==> src/rtl/jtkunio_sndcmd.sv <==
// jtkunio_sndcmd: sound-command mailbox from the Kunio main 6502 to the sound CPU.
// Each main-CPU write to the sound latch is captured once per access. The
// command is held until the sound CPU finishes reading it.
// Build option: JTKUNIO_SNDFIFO_EN selects a FIFO of depth 2**AW.
// Without it the block is a single-entry latch that matches the original board.
// snd_irq is held high while a command is pending. It drops for one clk after
// every pop, so edge-triggered CPUs see one edge per command.
module jtkunio_sndcmd #(
  parameter int AW = 2
) (
  input  logic       clk,
  input  logic       rst,
  input  logic       main_wr,
  input  logic [7:0] main_din,
  input  logic       snd_rd,
  output logic [7:0] snd_dout,
  output logic       snd_irq,
  output logic       empty,
  output logic       full,
`ifdef JTKUNIO_SNDFIFO_EN
  output logic [AW:0] level,
`else
  output logic [0:0]  level,
`endif
  output logic       ovf,
  input  logic       ovf_clr
);

  logic wr_l;      // registered main_wr, for rising-edge detection
  logic rd_l;      // registered snd_rd, for falling-edge detection
  logic pop_d;     // an accepted pop happened last cycle
  logic push_edge;
  logic pop_edge;
  logic pop;       // pop that actually removes an entry
  logic ovf_set;

  // Push fires at the start of a write access. Pop fires at the end of a read
  // access, so snd_dout stays stable for the whole read.
  assign push_edge = main_wr & ~wr_l;
  assign pop_edge  = rd_l & ~snd_rd;

  // Strobe history, cleared by reset so a strobe held through reset counts once
  always_ff @(posedge clk or posedge rst) begin
    // NOTE: sequential state uses non-blocking assignments so every register
    // samples the values from before the clock edge.
    if (rst) begin
      wr_l  <= 1'b0;
      rd_l  <= 1'b0;
      pop_d <= 1'b0;
    end else begin
      wr_l  <= main_wr;
      rd_l  <= snd_rd;
      pop_d <= pop;
    end
  end

`ifdef JTKUNIO_SNDFIFO_EN
  localparam int DEPTH = 1 << AW;

  logic [7:0]    mem [DEPTH];
  logic [AW-1:0] wr_ptr;
  logic [AW-1:0] rd_ptr;
  logic [AW:0]   cnt;
  logic [7:0]    last;   // last popped command, shown while empty
  logic          push;

  assign empty = (cnt == '0);
  assign full  = (cnt == (AW+1)'(DEPTH));
  // A pop on an empty FIFO is ignored. A push into a full FIFO is accepted
  // only when a pop frees a slot in the same cycle.
  assign pop     = pop_edge & ~empty;
  assign push    = push_edge & (~full | pop);
  assign ovf_set = push_edge & full & ~pop;

  // Command storage
  always_ff @(posedge clk) begin
    // NOTE: the storage array has no reset. Entries are only visible once
    // written, and leaving them unreset keeps the array a plain RAM.
    if (push) mem[wr_ptr] <= main_din;
  end

  // Pointers, occupancy and last popped value
  always_ff @(posedge clk or posedge rst) begin
    if (rst) begin
      wr_ptr <= '0;
      rd_ptr <= '0;
      cnt    <= '0;
      last   <= 8'h00;
    end else begin
      if (push) wr_ptr <= wr_ptr + 1'b1;
      if (pop) begin
        rd_ptr <= rd_ptr + 1'b1;
        last   <= mem[rd_ptr];
      end
      case ({push, pop})
        2'b10:   cnt <= cnt + 1'b1;
        2'b01:   cnt <= cnt - 1'b1;
        default: cnt <= cnt;
      endcase
    end
  end

  assign snd_dout = empty ? last : mem[rd_ptr];
  assign level    = cnt;
`else
  logic [7:0] data;
  logic       pend;

  assign pop     = pop_edge & pend;
  assign ovf_set = push_edge & pend;

  // Single latch. A push always overwrites it, and a same-cycle push keeps it pending.
  always_ff @(posedge clk or posedge rst) begin
    if (rst) begin
      data <= 8'h00;
      pend <= 1'b0;
    end else begin
      if (push_edge) data <= main_din;
      pend <= push_edge | (pend & ~pop);
    end
  end

  assign snd_dout = data;
  assign empty    = ~pend;
  assign full     = pend;
  assign level    = pend;
`endif

  // Sticky overflow. A set in the same cycle as ovf_clr wins.
  always_ff @(posedge clk or posedge rst) begin
    if (rst)          ovf <= 1'b0;
    else if (ovf_set) ovf <= 1'b1;
    else if (ovf_clr) ovf <= 1'b0;
  end

  assign snd_irq = ~empty & ~pop_d;

endmodule
==> config.mk <==
export PLATFORM = ihp-sg13g2
export DESIGN_NAME = jtkunio_sndcmd
export DESIGN_NICKNAME = d
export VERILOG_FILES = /design/src/rtl/jtkunio_sndcmd.sv
export SDC_FILE = /design/constraint.sdc
export NUM_CORES = 1
export LEC_CHECK = 0
export BUFFER_PORTS_ARGS = -buffer_cell sg13g2_buf_2
export CAP_MARGIN = 20
export CORE_AREA = 25 25 88 91
export CTS_CLUSTER_SIZE = 5
export DETAILED_ROUTE_END_ITERATION = 10
export DIE_AREA = 0 0 113 116
export PLACE_DENSITY = 0.48
export SYNTH_ARGS = -nofsm -noshare
export SYNTH_HDL_FRONTEND = slang
export SYNTH_SLANG_ARGS = --single-unit
==> constraint.sdc <==
create_clock -name clk -period 1.2 [get_ports clk]
set_clock_uncertainty 0.2 [all_clocks]
set_input_delay 0.12 -clock clk [delete_from_list [all_inputs] [get_ports clk]]
set_output_delay 0.12 -clock clk [all_outputs]
set_load 0.03 [all_outputs]
==> metrics.md, run 1 <==
| Metric | Value |
|---|---|
| Wire length per cell | 26.1 um |
| Post-synth cell types | 11 |
| Seq/Total Area, Yosys | 70.9% |
| WL Metal2 | 960 um |
| Largest family of logic cells by synthesized area | multiplexers |
| Post-DP HPWL | 1540 um |
| Fraction of layout cells with a size suffix above 1 | 41.7% |
| Vias in the first global route | 406 |
| Run status | complete, no violations |
| Max-fanout violation count | 0 |
| DRC viols | 0 |
| Tap cells | 0 |
| Area after DPL | 1120 um^2 |
| Mapped Area | 898 um^2 |
| Critical path peak fanout | 8 |
| Post-CTS sizing | 0 |
| CP Data Arrival Time | 1000 ps |
| Fin. max-slew vios | 0 |
| Syn Nets | 46 |
| Gp weighted congestion | 0.513 |
| Worst min path class | in2async |
| FP Rows | 17 |
| Cell area after layout | 1330 um^2 |
| Largest net degree at the start of global routing | 9 |
| Die area | 13100 um^2 |
| MaxCap Viol Count | 0 |
| WP data required | 1060 ps |
| Antenna violations before repair | 0 |
| Die Y | 116 um |
| Maximum vdd drop | 4030 uV |
| Core Area | 4010 um^2 |
| Cells along the critical path | dlygate4sd3_1 > buf_2 > nor2b_2 > mux2_1 |
| RSZ-0062 raised after global routing | false |
| CP Launch Type | input port |
| Mux contribution to synthesized area | 16.2% |
| Peak Freq | 875 MHz |
| Setup Crit Path Kind | in2reg |
| Final Routed Wirelength | 1880 um |
| Clock-pin slew on the worst setup and hold paths | 70 ps |
| Final nets | 86 |
| Htree depth | 1 |
| Global Route Usage Sum | 2.03% |
| TritonCTS buffer count | 3 |
| Via Count | 339 |
| CTS Root Cell | buf_2 |
| Tmin final | 1140 ps |
| Synth area leaders | dfrbpq_1, mux2_1, buf_8 |
| Port Buffer Count | 25 |
| Gr ovfl total | 0 |
| Synth top area share | 70.9% |
| Worst path slowest cell | dlygate4sd3_1 |
| Post-synthesis simple-gate area fraction | 6.26% |
| Most used flip-flop cell after synthesis | dfrbpq_1 |
| Router iterations before antenna repair | 3 |
| ANT nets after route | 0 |
| XOR/XNOR Fraction of Synth Area | 0% |
| Post-synthesis compound-gate area fraction | 2.02% |
| First-pass GRT wire length | 2740 um |
| IO Pins | 26 |
| Area Overhead vs Synth | 48.1% |
| Final Hold Fails | 0 |
| Slew HR | 90.6% |
| Most frequent cells after synthesis | dfrbpq_1, mux2_1, inv_1, nand2b_1, o21ai_1 |
| Synth Instances | 33 |
| Yosys warnings | 1 |
| Final critical-path share of the clock period | 95.3% |
| Iteration-0 DRC count of the detailed router | 9 |
| TritonCTS clock tree | built |
| DR vias/cell | 4.71 |
| Setup TNS | 0 ps |
| Metal4 routed WL | 0 um |
| Metal3 wire len | 919 um |
| DIE WIDTH | 113 um |
| Clk buf depth | 2 |
| Leakage | 177 nW |
| Final setup violation count | 0 |
| Most frequent cell after synthesis | dfrbpq_1 |
| Initial core utilization | 22.4% |
| Post-synth top area cell | dfrbpq_1 |
| Clock sink count | 13 |
| Crit. End Element | register |
| Syn avg cell area | 27.2 um^2 |
| Clock latency on the worst-skew pair | 160 ps |
| CP max stage delay | 340 ps |
| Power Density | 723 nW/um^2 |
| Ant diodes | 0 |
| Actual slew at the worst max-slew pin | 236 ps |
| Synth Register Bits | 13 |
[metal layers]
layer   global-route usage (%)  part of all wire [%]  vias up
Metal1                       -                     -      195
Metal2                    4.40                    51      144
Metal3                    3.75                    49        0
Metal4                       0                     0        0
Metal5                       0                     0        -
[cell usage in the layout (no fill, tap or decap), types with 2 or more instances in the layout]
master	netlist	routed
nand2b_1	2	2
buf_2	0	28
mux2_1	8	8
inv_1	2	3
dlygate4sd3_1	0	11
dfrbpq_1	13	13
o21ai_1	2	2
[where the power goes]
group	switching, W	internal (W)
Combinational	0.0000930	0.0000884
Sequential	0.0000153	0.000633
Clock	0.0000794	0.0000526
Total	0.000188	0.000774
[cell families (layout without fill, tap and decap cells)]
| kind of cell | count (synthesis) | in the layout |
|---|---|---|
| DFF | 13 | 13 |
| and+or+nand+nor | 6 | 6 |
| AOI/OAI and AO/OA | 2 | 2 |
| muxes | 8 | 8 |
| buffers and inverters | 4 | 43 |
[critical path, delay by kind of cell]
family | cells | cell delay [ps]
buffers and inverters | 2 | 420
AND/OR/NAND/NOR | 1 | 240
multiplexers | 1 | 210
[registers in the layout, summed over array words and instances, names as in the netlist]
register  count
full          1
wr_l          1
snd_dout      8
rd_l          1
pop_d         1
ovf           1
[timing repair]
action                                 in CTS  in global routing
setup buffers                               0                  0
hold buffers                               11                  0
endpoints found under the hold margin      13                  0
[final timing paths]
path	from	endpoint	slack, ps	cells past startpoint
worst min register to register	ovf	ovf	110	2
worst min-delay path	rst	snd_dout[2]	110	2
worst max register to register	wr_l	snd_dout[4]	280	2
max in group asynchronous	rst	snd_dout[6]	570	3
min in group clk	ovf	ovf	110	2
worst max-delay path	main_wr	snd_dout[4]	60	4
[cell type report]
cell class | instances | area, um^2
fillers | 258 | 2680
multi-input cells | 16 | 220
repair buffers | 37 | 430
inverters | 2 | 10.9
clock inverters | 1 | 5.44
flip-flops and latches | 13 | 637
clock buffers | 3 | 27.2
[through the flow]
step	hold WS, ps	power (W)	utilization (%)	setup slack [ps]	std cells
5_1_grt	102	0.00100	33.2	23.3	72
2_1_floorplan	-47.8	0.000755	-	177	33
6_report	107	0.000962	33.2	56.6	72
3_3_place_gp	18.8	0.000825	27.9	239	57
3_5_place_dp	21.1	0.000824	27.9	209	57
4_1_cts	107	0.000974	33.2	35.2	72
Note: power is estimated with default switching activity, not from simulation.
==> inputs of run 2 (changes only) <==
--- a/config.mk
+++ b/config.mk
@@ -7,11 +7,14 @@
 export LEC_CHECK = 0
 export BUFFER_PORTS_ARGS = -buffer_cell sg13g2_buf_2
 export CAP_MARGIN = 20
+export CELL_PAD_IN_SITES_DETAIL_PLACEMENT = 1
+export CELL_PAD_IN_SITES_GLOBAL_PLACEMENT = 1
 export CORE_AREA = 25 25 88 91
 export CTS_CLUSTER_SIZE = 5
 export DETAILED_ROUTE_END_ITERATION = 10
 export DIE_AREA = 0 0 113 116
-export PLACE_DENSITY = 0.48
+export PLACE_DENSITY = 0.56
+export SETUP_SLACK_MARGIN = 0.2
 export SYNTH_ARGS = -nofsm -noshare
 export SYNTH_HDL_FRONTEND = slang
 export SYNTH_SLANG_ARGS = --single-unit
==> run 2 against run 1 <==
Core utilization about the same; register-to-register slack about the same; count of clock-buffer cells in the layout did not move; sequential cell count is the same; largest cell class unchanged.
==> metrics.md, run 2 (same netlist as run 1, synthesis figures left out) <==
| Metric | Value |
|---|---|
| RSZ-0062 raised after global routing | false |
| Maximum vdd drop | 3350 uV |
| WL Metal2 | 1220 um |
| Max-fanout violation count | 0 |
| Htree depth | 1 |
| Initial core utilization | 22.4% |
| DIE WIDTH | 113 um |
| ANT nets after route | 0 |
| Crit. End Element | output pin |
| Setup Crit Path Kind | reg2out |
| Gp weighted congestion | 0.501 |
| Tmin final | 937 ps |
| Iteration-0 DRC count of the detailed router | 10 |
| DRC viols | 0 |
| Clock sink count | 13 |
| Via Count | 352 |
| CTS Root Cell | buf_2 |
| Setup WS pre-CTS | 231 ps |
| Fillers | 284 |
| Leakage | 171 nW |
| Die area | 13100 um^2 |
| Metal4 routed WL | 0 um |
| Critical path origin | full |
| Post-DP HPWL | 1630 um |
| Die Y | 116 um |
| Most frequent cells in the layout | buf_2, dfrbpq_1, dlygate4sd3_1, mux2_1 |
| Worst path slowest cell | dfrbpq_2 |
| Critical path peak fanout | 4 |
| Final critical-path share of the clock period | 78.1% |
| Clock-pin slew on the worst setup and hold paths | 80 ps |
| Fraction of layout cells with a size suffix above 1 | 45.8% |
| FP Rows | 17 |
| Area Overhead vs Synth | 47.9% |
| Ant diodes | 0 |
| DR vias/cell | 4.89 |
| CP max stage delay | 220 ps |
| Peak Freq | 1070 MHz |
| Port Buffer Count | 25 |
| TritonCTS buffer count | 3 |
| Actual slew at the worst max-slew pin | 231 ps |
| Largest register FFs | 8 |
| Metal3 wire len | 838 um |
| Worst min path class | in2async |
| Final worst slack | 263 ps |
| Final setup violation count | 0 |
| Reg2reg setup slack | 280 ps |
| Largest net degree at the start of global routing | 9 |
| Post-Layout Cell Count | 72 |
| Tap cells | 0 |
| Fin. max-slew vios | 0 |
| IO Pins | 26 |
| Final Routed Wirelength | 2060 um |
| Antenna violations before repair | 0 |
| Clock latency on the worst-skew pair | 170 ps |
| Gr ovfl total | 0 |
| Run status | complete, no violations |
| Post-CTS setup repair buffer count | 0 |
| CP Data Arrival Time | 620 ps |
| Cells along the critical path | inv_2 > nor2_2 > buf_4 |
| FF-to-FF path depth | 2 |
| Critical R2R Capture | snd_dout[3] |
| Commonest non-fill, non-tap cell in the layout | buf_2 |
| Final Hold Fails | 0 |
| Dpl cells | 57 |
| MaxCap Viol Count | 0 |
| Worst setup path endpoint | snd_irq |
| Slew HR | 90.8% |
| Core Area | 4010 um^2 |
| Top layer in use | Metal3 |
| Global Route Usage Sum | 2.22% |
| Vias in the first global route | 411 |
| TritonCTS clock tree | built |
| Hold Slack | 85.3 ps |
| WP data required | 880 ps |
| Final nets | 86 |
| Clk buf depth | 2 |
| Final core occ | 33.1% |
| First-pass GRT wire length | 3050 um |
| Setup TNS | 0 ps |
| Router iterations before antenna repair | 2 |
| Worst r2r src | wr_l |
| Wire length per cell | 28.6 um |
| Power Density | 734 nW/um^2 |
| CP Launch Type | register |
run 2: cell types whose count changed in the layout (fill, tap and decap cells not counted):
cell,delta
nor2_1,-1
buf_4,+1
inv_1,-1
nor2_2,+1
dfrbpq_1,-1
dfrbpq_2,+1
inv_2,+1
buf_8,-1
run 2: worst min path at each step:
stage | to | cells past startpoint | slack [ps] | from
2_1_floorplan | rd_l | 0 | -50 | snd_rd
3_3_place_gp | rd_l | 1 | 20 | snd_rd
3_5_place_dp | rd_l | 1 | 20 | snd_rd
4_1_cts | rd_l | 2 | 90 | rst
5_1_grt | rd_l | 2 | 120 | rst
6_report | full | 2 | 90 | rst
run 2: metal layers:
| layer | vias up | GRT usage [%] |
|---|---|---|
| Metal5 | - | 0 |
| Metal2 | 157 | 6.12 |
| Metal3 | 0 | 3.08 |
| Metal1 | 195 | - |
| Metal4 | 0 | 0 |
run 2: what timing repair did:
item                       in CTS  in global routing
gates resized for setup         1                  2
setup endpoints to repair       1                  1
hold buffers                   11                  0
hold endpoints to repair       13                  0
run 2: where the power goes:
| group | internal (W) | switching (W) |
|---|---|---|
| combinational | 0.0000889 | 0.0000962 |
| sequential | 0.000633 | 0.0000161 |
| clock | 0.0000528 | 0.0000874 |
run 2: critical path, delay by kind of cell, from the launching register on:
family,cells,cell delay (ps)
buffers and inverters,2,160
flip-flops,1,220
AND/OR/NAND/NOR,1,60
run 2: per-stage QoR:
| step | total power (W) | cell area, um^2 |
|---|---|---|
| floorplan | 0.000756 | 902 |
| global placement | 0.000822 | 1110 |
| detailed placement | 0.000824 | 1110 |
| CTS | 0.000981 | 1320 |
| global route | 0.00101 | 1330 |
| finish | 0.000975 | 1330 |
run 2: layout make-up:
cell class                 count  area, um^2  area share, %
multi-input combinational     16         223           16.8
clock buffer                   3        27.2           2.05
inverter                       2        12.7          0.956
sequential                    13         639           48.1
timing repair buffer          37         421           31.7
clock inverter                 1        5.44          0.410
==> inputs of run 3 (changes only) <==
--- a/config.mk
+++ b/config.mk
@@ -5,6 +5,7 @@
 export SDC_FILE = /design/constraint.sdc
 export NUM_CORES = 1
 export LEC_CHECK = 0
+export ABC_AREA = 1
 export BUFFER_PORTS_ARGS = -buffer_cell sg13g2_buf_2
 export CAP_MARGIN = 20
 export CELL_PAD_IN_SITES_DETAIL_PLACEMENT = 1
@@ -13,7 +14,7 @@
 export CTS_CLUSTER_SIZE = 5
 export DETAILED_ROUTE_END_ITERATION = 10
 export DIE_AREA = 0 0 113 116
-export PLACE_DENSITY = 0.56
+export PLACE_DENSITY = 0.61
 export SETUP_SLACK_MARGIN = 0.2
 export SYNTH_ARGS = -nofsm -noshare
 export SYNTH_HDL_FRONTEND = slang
==> constraint.sdc (replaced) <==
create_clock -name clk -period 0.84 [get_ports clk]
set_clock_uncertainty 0.2 [all_clocks]
set_input_delay 0.084 -clock clk [delete_from_list [all_inputs] [get_ports clk]]
set_output_delay 0.084 -clock clk [all_outputs]
set_load 0.03 [all_outputs]
==> run 3 against run 2 <==
The flow now finishes with violations (negative hold slack, negative setup slack); register-to-register slack worse by 240 ps; cell count is 29% higher; global-route usage is 0.56 points higher; via count is 24% higher; worst setup slack worse by 300 ps; area after synthesis is 1.8% higher; sequential share of layout area is 8.4 points lower; count of clock-buffer cells in the layout stayed put.
==> metrics.md, run 3 <==
| Metric | Value |
|---|---|
| Run status | finished, violations left |
| Failing checks | negative hold slack, negative setup slack |
| Gp weighted congestion | 0.516 |
| Syn avg cell area | 18.3 um^2 |
| ANT nets after route | 0 |
| Critical path peak fanout | 3 |
| Slew HR | 95.6% |
| Synth top area share | 69.6% |
| Mapped Area | 914 um^2 |
| Seq/Total Area, Yosys | 69.6% |
| Hold Slack | -191 ps |
| Leakage | 156 nW |
| Iteration-0 DRC count of the detailed router | 21 |
| Post-synth top area cell | dfrbpq_1 |
| Fraction of layout cells with a size suffix above 1 | 76.3% |
| Power Density | 933 nW/um^2 |
| Maximum vdd drop | 2280 uV |
| CP Data Arrival Time | 590 ps |
| Router iterations before antenna repair | 4 |
| Core Area | 4010 um^2 |
| Crit. End Element | output pin |
| Tmin final | 873 ps |
| RSZ-0062 raised after global routing | true |
| Global Route Usage Sum | 2.78% |
| Final critical-path share of the clock period | 104% |
| Hold Path Stages | 1 |
| TritonCTS clock tree | built |
| Via Count | 438 |
| Worst r2r src | wr_l |
| Tap cells | 0 |
| Port Buffer Count | 25 |
| Max-fanout violation count | 0 |
| Most frequent cells after synthesis | nand2_1, dfrbpq_1, inv_1, o21ai_1 |
| Commonest non-fill, non-tap cell in the layout | nand2_2 |
| Yosys warnings | 1 |
| Final core occ | 41.0% |
| Most frequent cell after synthesis | nand2_1 |
| Clock sink count | 13 |
| Vias in the first global route | 513 |
| Final worst slack | -32.7 ps |
| Fillers | 278 |
| Clock latency on the worst-skew pair | 180 ps |
| First-pass GRT wire length | 3680 um |
| CP Launch Type | register |
| TritonCTS buffer count | 3 |
| Final nets | 107 |
| Synth Register Bits | 13 |
| Final Hold Fails | 18 |
| Post-DP HPWL | 1780 um |
| CP max stage delay | 220 ps |
| Final setup violation count | 4 |
| DR vias/cell | 4.71 |
| DRC viols | 0 |
| Ant diodes | 0 |
| Die Y | 116 um |
| Antenna violations before repair | 0 |
| Area Overhead vs Synth | 80.0% |
| Post-synth cell types | 10 |
| FP Rows | 17 |
| Largest register FFs | 8 |
| Critical path origin | full |
| Critical R2R Capture | snd_dout[6] |
| Fin. max-slew vios | 0 |
| DIE WIDTH | 113 um |
| Cells along the critical path | inv_4 > buf_4 > buf_8 |
| CTS Root Cell | buf_2 |
| Reg2reg setup slack | 40 ps |
| Worst setup path endpoint | empty |
| Worst min path class | in2reg |
| Die area | 13100 um^2 |
| IO Pins | 26 |
| Initial core utilization | 22.8% |
| Clock-pin slew on the worst setup and hold paths | 70 ps |
| Actual slew at the worst max-slew pin | 109 ps |
| Final Routed Wirelength | 2500 um |
| Htree depth | 1 |
| Setup Crit Path Kind | reg2out |
| Peak Freq | 1150 MHz |
| Syn Nets | 63 |
| Largest net degree at the start of global routing | 9 |
| Clk buf depth | 2 |
| Gr ovfl total | 0 |
| Synth Instances | 50 |
| Wire length per cell | 26.9 um |
| MaxCap Viol Count | 0 |
| Synth area leaders | dfrbpq_1, nand2_1, inv_1 |
| WP data required | 560 ps |
| FF-to-FF path depth | 5 |
| Most used flip-flop cell after synthesis | dfrbpq_1 |
| Worst path slowest cell | dfrbpq_2 |
| Setup WS pre-CTS | 25.5 ps |
| Most frequent cells in the layout | nand2_2, buf_2, buf_8, dfrbpq_2, buf_1 |
## run 3: cell count changes in the layout (fill, tap and decap cells not counted), moves of 2 or more
cell           before  now
nand2_2             0   21
buf_8               0   16
mux2_1              8    0
buf_4               1    3
dfrbpq_2            1    9
nand2_1             0    5
buf_1               0    8
dfrbpq_1           12    4
buf_2              28   16
dlygate4sd3_1      11    0
## run 3: worst max-delay path: cells and delay by family, from the launching register on
family                 cells  cell delay [ps]
buffers and inverters      3              200
DFF                        1              220
## run 3: how the worst min path moves through the flow
stage	from	end
finish	main_wr	wr_l
detailed placement	snd_rd	rd_l
global route	main_wr	wr_l
floorplan	main_wr	wr_l
global placement	main_wr	wr_l
CTS	main_wr	wr_l
## run 3: power breakdown
part | switching (W) | internal [W] | total (W)
combinational | 0.000170 | 0.000220 | 0.000390
sequential | 0.0000308 | 0.000911 | 0.000942
clock | 0.000128 | 0.0000755 | 0.000204
total | 0.000329 | 0.00121 | 0.00154
## run 3: final cells by class
| type | count | area (um^2) | share of cell area, % |
|---|---|---|---|
| Timing Repair Buffer | 40 | 597 | 36.3 |
| Sequential cell | 13 | 653 | 39.7 |
| Clock inverter | 1 | 5.44 | 0.331 |
| Inverter | 4 | 30.8 | 1.87 |
| Multi-Input combinational cell | 32 | 332 | 20.2 |
| Clock buffer | 3 | 27.2 | 1.65 |
## run 3: per-layer routing
metal | GRT usage (%) | wire (um) | vias up
Metal1 | - | - | 247
Metal2 | 7.10 | 1450 | 187
Metal3 | 4.28 | 1040 | 4
Metal4 | 0 | 11 | 0
Metal5 | 0 | 0 | -
## run 3: cells by family after synthesis
group / after synthesis / share of synthesized area (%)
DFF: 13 / 69.6
AOI/OAI and AO/OA: 2 / 1.98
buffers and inverters: 5 / 3.17
and+or+nand+nor: 30 / 25.2
## run 3: timing repair
action	CTS	global route
setup buffers	10	3
pin swaps	3	3
gates resized for setup	42	14
endpoints found under the hold margin	18	18
setup endpoints to repair	24	24
## run 3: metrics by stage
step / setup TNS, ps / power, W / std cells / hold WS, ps / instance area, um^2
global placement: 0 / 0.00116 / 76 / -8.06 / 1190
CTS: -89.7 / 0.00150 / 90 / -195 / 1540
global route: -340 / 0.00160 / 93 / -216 / 1650
finish: -103 / 0.00154 / 93 / -191 / 1650
detailed placement: 0 / 0.00116 / 76 / -3.06 / 1190
floorplan: 0 / 0.00105 / 50 / -83.9 / 931
